### src/rtl/uart_rx_param.sv
`default_nettype none
// ============================================================================
// Module   : uart_rx_param
// Purpose  : Oversampled UART receiver with configurable width, parity and
//            valid/ready output handshake with parity/framing/overrun flags.
// Revision : 1.0
// ============================================================================
module uart_rx_param #(
    parameter int DATA_BITS  = 8,
    parameter int OVERSAMPLE = 16,
    parameter int PARITY_EN  = 0,
    parameter int PARITY_ODD = 0
) (
    input  logic                 clk,
    input  logic                 rst_n,
    input  logic                 baud_tick,
    input  logic                 rx,
    output logic [DATA_BITS-1:0] data_out,
    output logic                 data_valid,
    input  logic                 data_ready,
    output logic                 parity_err,
    output logic                 frame_err,
    output logic                 overrun,
    output logic                 busy
);

    localparam int c_TICK_W = $clog2(OVERSAMPLE);
    localparam int c_BIT_W  = $clog2(DATA_BITS + 1);
    localparam logic [c_TICK_W-1:0] c_HALF_LAST = c_TICK_W'(OVERSAMPLE / 2 - 1);
    localparam logic [c_TICK_W-1:0] c_FULL_LAST = c_TICK_W'(OVERSAMPLE - 1);
    localparam logic [c_BIT_W-1:0]  c_BITS_LAST = c_BIT_W'(DATA_BITS - 1);
    localparam logic                c_PAR_ODD   = (PARITY_ODD != 0);

    typedef enum logic [2:0] {
        S_IDLE      = 3'd0,
        S_START     = 3'd1,
        S_DATA      = 3'd2,
        S_PARITY    = 3'd3,
        S_STOP      = 3'd4,
        S_WAIT_HIGH = 3'd5
    } state_t;

    state_t                 r_state;
    state_t                 w_state_next;
    logic                   r_sync1;
    logic                   r_sync2;
    logic [c_TICK_W-1:0]    r_tick_cnt;
    logic [c_BIT_W-1:0]     r_bit_cnt;
    logic [DATA_BITS-1:0]   r_shift;
    logic                   r_par_err;
    logic [DATA_BITS-1:0]   r_data_out;
    logic                   r_data_valid;
    logic                   r_parity_err;
    logic                   r_frame_err;
    logic                   r_overrun;

    logic w_rx_s;
    logic w_half_tick;
    logic w_full_tick;
    logic w_count_en;
    logic w_shift_en;
    logic w_par_sample;
    logic w_stop_sample;
    logic w_accept;

    assign w_rx_s      = r_sync2;
    assign w_half_tick = baud_tick && (r_tick_cnt == c_HALF_LAST);
    assign w_full_tick = baud_tick && (r_tick_cnt == c_FULL_LAST);
    assign w_count_en  = r_state inside {S_START, S_DATA, S_PARITY, S_STOP};
    assign w_accept    = r_data_valid && data_ready;

    always_ff @(posedge clk or negedge rst_n) begin
        if (!rst_n) begin
            r_sync1 <= 1'b1;
            r_sync2 <= 1'b1;
        end else begin
            r_sync1 <= rx;
            r_sync2 <= r_sync1;
        end
    end

    always_ff @(posedge clk or negedge rst_n) begin
        if (!rst_n) begin
            r_state <= S_IDLE;
        end else begin
            r_state <= w_state_next;
        end
    end

    always_comb begin
        w_state_next  = r_state;
        w_shift_en    = 1'b0;
        w_par_sample  = 1'b0;
        w_stop_sample = 1'b0;
        case (r_state)
            S_IDLE: begin
                if (baud_tick && !w_rx_s) w_state_next = S_START;
            end
            S_START: begin
                // A start bit that is high again at its centre is a glitch.
                if (w_half_tick) w_state_next = w_rx_s ? S_IDLE : S_DATA;
            end
            S_DATA: begin
                if (w_full_tick) begin
                    w_shift_en = 1'b1;
                    if (r_bit_cnt == c_BITS_LAST) begin
                        w_state_next = (PARITY_EN != 0) ? S_PARITY : S_STOP;
                    end
                end
            end
            S_PARITY: begin
                if (w_full_tick) begin
                    w_par_sample = 1'b1;
                    w_state_next = S_STOP;
                end
            end
            S_STOP: begin
                if (w_full_tick) begin
                    w_stop_sample = 1'b1;
                    w_state_next  = w_rx_s ? S_IDLE : S_WAIT_HIGH;
                end
            end
            S_WAIT_HIGH: begin
                // Hold off until a break releases so it yields a single frame.
                if (w_rx_s) w_state_next = S_IDLE;
            end
            default: w_state_next = S_IDLE;
        endcase
    end

    always_ff @(posedge clk or negedge rst_n) begin
        if (!rst_n) begin
            r_tick_cnt <= '0;
        end else if (w_state_next != r_state) begin
            r_tick_cnt <= '0;
        end else if (baud_tick && w_count_en) begin
            if (r_tick_cnt == c_FULL_LAST) r_tick_cnt <= '0;
            else                           r_tick_cnt <= r_tick_cnt + c_TICK_W'(1);
        end
    end

    always_ff @(posedge clk or negedge rst_n) begin
        if (!rst_n) begin
            r_bit_cnt <= '0;
            r_shift   <= '0;
            r_par_err <= 1'b0;
        end else begin
            if (r_state == S_START) begin
                r_bit_cnt <= '0;
                r_par_err <= 1'b0;
            end else if (w_shift_en) begin
                r_bit_cnt <= r_bit_cnt + c_BIT_W'(1);
            end
            if (w_shift_en) r_shift <= {w_rx_s, r_shift[DATA_BITS-1:1]};
            if (w_par_sample) r_par_err <= (((^r_shift) ^ w_rx_s) != c_PAR_ODD);
        end
    end

    always_ff @(posedge clk or negedge rst_n) begin
        if (!rst_n) begin
            r_data_out   <= '0;
            r_data_valid <= 1'b0;
            r_parity_err <= 1'b0;
            r_frame_err  <= 1'b0;
            r_overrun    <= 1'b0;
        end else begin
            if (w_stop_sample && (!r_data_valid || data_ready)) begin
                r_data_out   <= r_shift;
                r_parity_err <= r_par_err;
                r_frame_err  <= ~w_rx_s;
                r_data_valid <= 1'b1;
            end else if (w_accept) begin
                r_data_valid <= 1'b0;
            end
            if (w_stop_sample && r_data_valid && !data_ready) r_overrun <= 1'b1;
            else if (w_accept)                                r_overrun <= 1'b0;
        end
    end

    assign data_out   = r_data_out;
    assign data_valid = r_data_valid;
    assign parity_err = r_parity_err;
    assign frame_err  = r_frame_err;
    assign overrun    = r_overrun;
    assign busy       = (r_state != S_IDLE);

endmodule
`default_nettype wire

### config.mk
export PLATFORM = ihp-sg13g2
export DESIGN_NAME = uart_rx_param
export DESIGN_NICKNAME = d
export VERILOG_FILES = /design/src/rtl/uart_rx_param.sv
export SDC_FILE = /design/constraint.sdc
export NUM_CORES = 1
export LEC_CHECK = 0
export ABC_AREA = 1
export BUFFER_PORTS_ARGS = -buffer_cell sg13g2_buf_2
export CORE_AREA = 24 24 118 121
export CTS_BUF_LIST = sg13g2_buf_8
export CTS_CLUSTER_DIAMETER = 120
export DETAILED_ROUTE_END_ITERATION = 16
export DIE_AREA = 0 0 142 145
export GPL_ROUTABILITY_DRIVEN = 0
export SYNTH_ARGS = -nofsm -noshare
export SYNTH_HDL_FRONTEND = slang
export SYNTH_SLANG_ARGS = --single-unit
### constraint.sdc
create_clock -name clk -period 1.01 [get_ports clk]
set_clock_uncertainty 0.05 [all_clocks]
set_input_delay 0.0505 -clock clk [delete_from_list [all_inputs] [get_ports clk]]
set_output_delay 0.0505 -clock clk [all_outputs]
set_load 0.01 [all_outputs]
==> results.json <==
{
  "insertion_delay_ps": 170,
  "p_per_area_nw_per_um2": 831.4,
  "first_pass_iters": 4,
  "seq_area_sq_um": 1677,
  "vias": 1443,
  "worstSetupStartpointType": "flop",
  "syn-num-nets": 189,
  "wirelength_microns": 5317,
  "rsz0062_at_grt": "yes",
  "setup_ws_ps": -87.98,
  "path_clk_slew_ps": 30,
  "portBuffers": 17,
  "grt_start_max_net_pins": 9,
  "pin_count": 18,
  "synth_most_common_cell": "nand2_1",
  "maxCapViolCount": 0,
  "initial_core_util_pct": 33.93,
  "drive_above_1_share_pct": 35.14,
  "hold_path.class": "in2async",
  "grt_use_total_pct": 3.682,
  "critPathArrivalTime_ps": 1100,
  "grt_pass1_wl_microns": 8546,
  "syn_area_sq_um": 3001,
  "post-route-drc-count": 0,
  "grt_use_metal4_pct": 0,
  "die_x_microns": 142,
  "maxSlewHeadroom_pct": 91.22,
  "crit_fanout": 4,
  "place_area_sq_um": 3516,
  "cellLeakagePower_nw": 318.9,
  "finalCriticalPeriod_ps": 1098,
  "design_area_sq_um": 4260,
  "core-area_sq_um": 8845,
  "wl_metal2_microns": 3087,
  "wl_metal4_microns": 78,
  "overflow": 0,
  "first_iter_violations": 51,
  "antenna_found_initial": 0,
  "ys_seq_area_share_pct": 55.50,
  "synth.largest_area_cell": "dfrbpq_1",
  "nets": 276,
  "clock_path_buffers": 2,
  "dieArea_sq_um": 20590,
  "worstMarginPinSlew_ps": 220.1,
  "drv_fanout": 0,
  "ys_warn_count": 1,
  "wire_per_inst_microns": 19.26,
  "via_per_inst": 5.228,
  "final.period_utilization_pct": 108.7,
  "n_fill_cell": 511,
  "synthFlopType": "dfrbpq_1",
  "finalHoldViolCount": 0,
  "synth.distinct_cells": 24,
  "multi_input_area_sq_um": 1292,
  "netlist_instances": 184,
  "grt_pass1_vias": 1521,
  "worstPathRequired_ps": 1010,
  "yosysTopAreaCellShare_pct": 55.50,
  "post-route-util_pct": 48.16,
  "total_power_mw": 3.542,
  "status": "finished, violations left",
  "dp_slack_ps": -113.3,
  "grt_use_metal2_pct": 9.568,
  "area_growth_pct": 41.96,
  "synthTopCellsByCount": "37 x nand2_1, 34 x dfrbpq_1, 21 x o21ai_1, 20 x inv_1, 12 x nor2_1",
  "cts_made_buffers": 9,
  "cts_tree": "done",
  "insertedDiodeCount": 0,
  "failed_checks": "setup timing",
  "taps": 0,
  "ctsRootBufferMaster": "buf_8",
  "cts_sinks": 34,
  "htreeDepth": 3,
  "grt_use_metal3_pct": 5.557,
  "ir_worst_vdd_mv": 6.585,
  "cp-end-kind": "flop",
  "slew_viol_final": 0,
  "synth_top_cells_by_area": "dfrbpq_1 56%, nand2_1 8.9%, o21ai_1 6.3%",
  "die_h_microns": 145,
  "ys_ff_latch": 34,
  "drtAntennaViolNets": 0,
  "hpwl_microns": 3855,
  "wl_metal3_microns": 2152,
  "worstSetupPathType": "reg2reg",
  "max_freq_mhz": 910.8,
  "grt-busiest-layer": "Metal2",
  "row_count": 25,
  "syn_avg_cell_area_sq_um": 16.31,
  "setup_viol": 22
}
==> what timing repair did <==
action | CTS | global route
pin swaps | 10 | 12
hold buffers | 2 | 0
resized for setup | 22 | 32
setup buffers | 8 | 6
endpoints found under the setup margin | 25 | 30
endpoints found under the hold margin | 2 | 0
==> cells in the final DEF (no fill, tap or decap), types with 3 or more instances in the layout <==
master / synthesis / final
buf_1: 1 / 45
dfrbpq_1: 34 / 28
inv_1: 20 / 26
nand2_2: 5 / 25
buf_2: 1 / 22
o21ai_1: 21 / 21
nand2_1: 37 / 17
buf_8: 1 / 13
nand3_1: 9 / 9
xnor2_1: 9 / 9
nor2_1: 12 / 8
nor3_2: 3 / 8
nor2_2: 3 / 7
dfrbpq_2: 0 / 6
buf_16: 0 / 5
nor3_1: 9 / 4
a21oi_2: 1 / 3
nor2b_2: 3 / 3
a21oi_1: 5 / 3
==> where the power goes <==
group / total [mW] / internal, mW / switching, mW
Sequential: 1.94 / 1.89 / 0.0541
Clock: 1.06 / 0.674 / 0.382
Combinational: 0.542 / 0.242 / 0.300
Total: 3.54 / 2.81 / 0.737
==> through the flow <==
stage	std cells	hold WS, ps	TNS, ps
2_1_floorplan	184	51.34	0
3_3_place_gp	247	111.9	-955.3
3_5_place_dp	247	113.0	-1639
4_1_cts	273	54.45	-488.4
5_1_grt	276	61.00	-2505
6_report	276	57.63	-804.8
==> registers in the layout, summed over array words and instances (netlist names) <==
name        cells
data_out        8
data_valid      1
frame_err       1
overrun         1
parity_err      1
r_bit_cnt       4
r_par_err       1
r_shift         8
r_state         3
r_sync1         1
r_sync2         1
r_tick_cnt      4
==> routing by layer <==
metal	vias to the layer above	share of wire, %
Metal1	797	-
Metal4	0	1.5
Metal5	-	0
Metal3	18	40
Metal2	628	58
==> cell type report <==
| cell class | count | share of cell area [%] |
|---|---|---|
| inverters | 23 | 3.450 |
| repair buffers | 79 | 21.00 |
| clock buffers | 9 | 4.983 |
| clock inverters | 7 | 0.8944 |
| multi-input cells | 124 | 30.32 |
| flip-flops and latches | 34 | 39.35 |
==> cells by family after synthesis <==
kind of cell              share of synthesized area (%)
xor gates and xnor gates                          5.320
DFF                                               55.50
muxes                                            0.6046
buffers and inverters                             5.925
and+or+nand+nor                                   24.30
AOI/OAI and AO/OA                                 8.343
==> worst max-delay path, stage by stage (launching register included) <==
cell and delay (ps):
dfrbpq_2 190, nand2_2 60, nor2b_2 70, buf_1 80
nand3_1 100, buf_1 110, a21oi_2 80, nand3_1 120
nand2_2 80, nor3_2 50
==> final timing paths <==
| check | slack (ps) | cells after the start | endpoint | from |
|---|---|---|---|---|
| max | -90 | 9 | r_tick_cnt[3] | r_tick_cnt[1] |
| min | 60 | 1 | data_out[4] | rst_n |
| max reg2reg | -90 | 9 | r_tick_cnt[3] | r_tick_cnt[1] |
| min reg2reg | 140 | 0 | r_sync2 | r_sync1 |
| max in group asynchronous | 560 | 2 | r_tick_cnt[1] | rst_n |
| min in group clk | 140 | 0 | r_sync2 | r_sync1 |
Power figures use the tool's default switching activity.
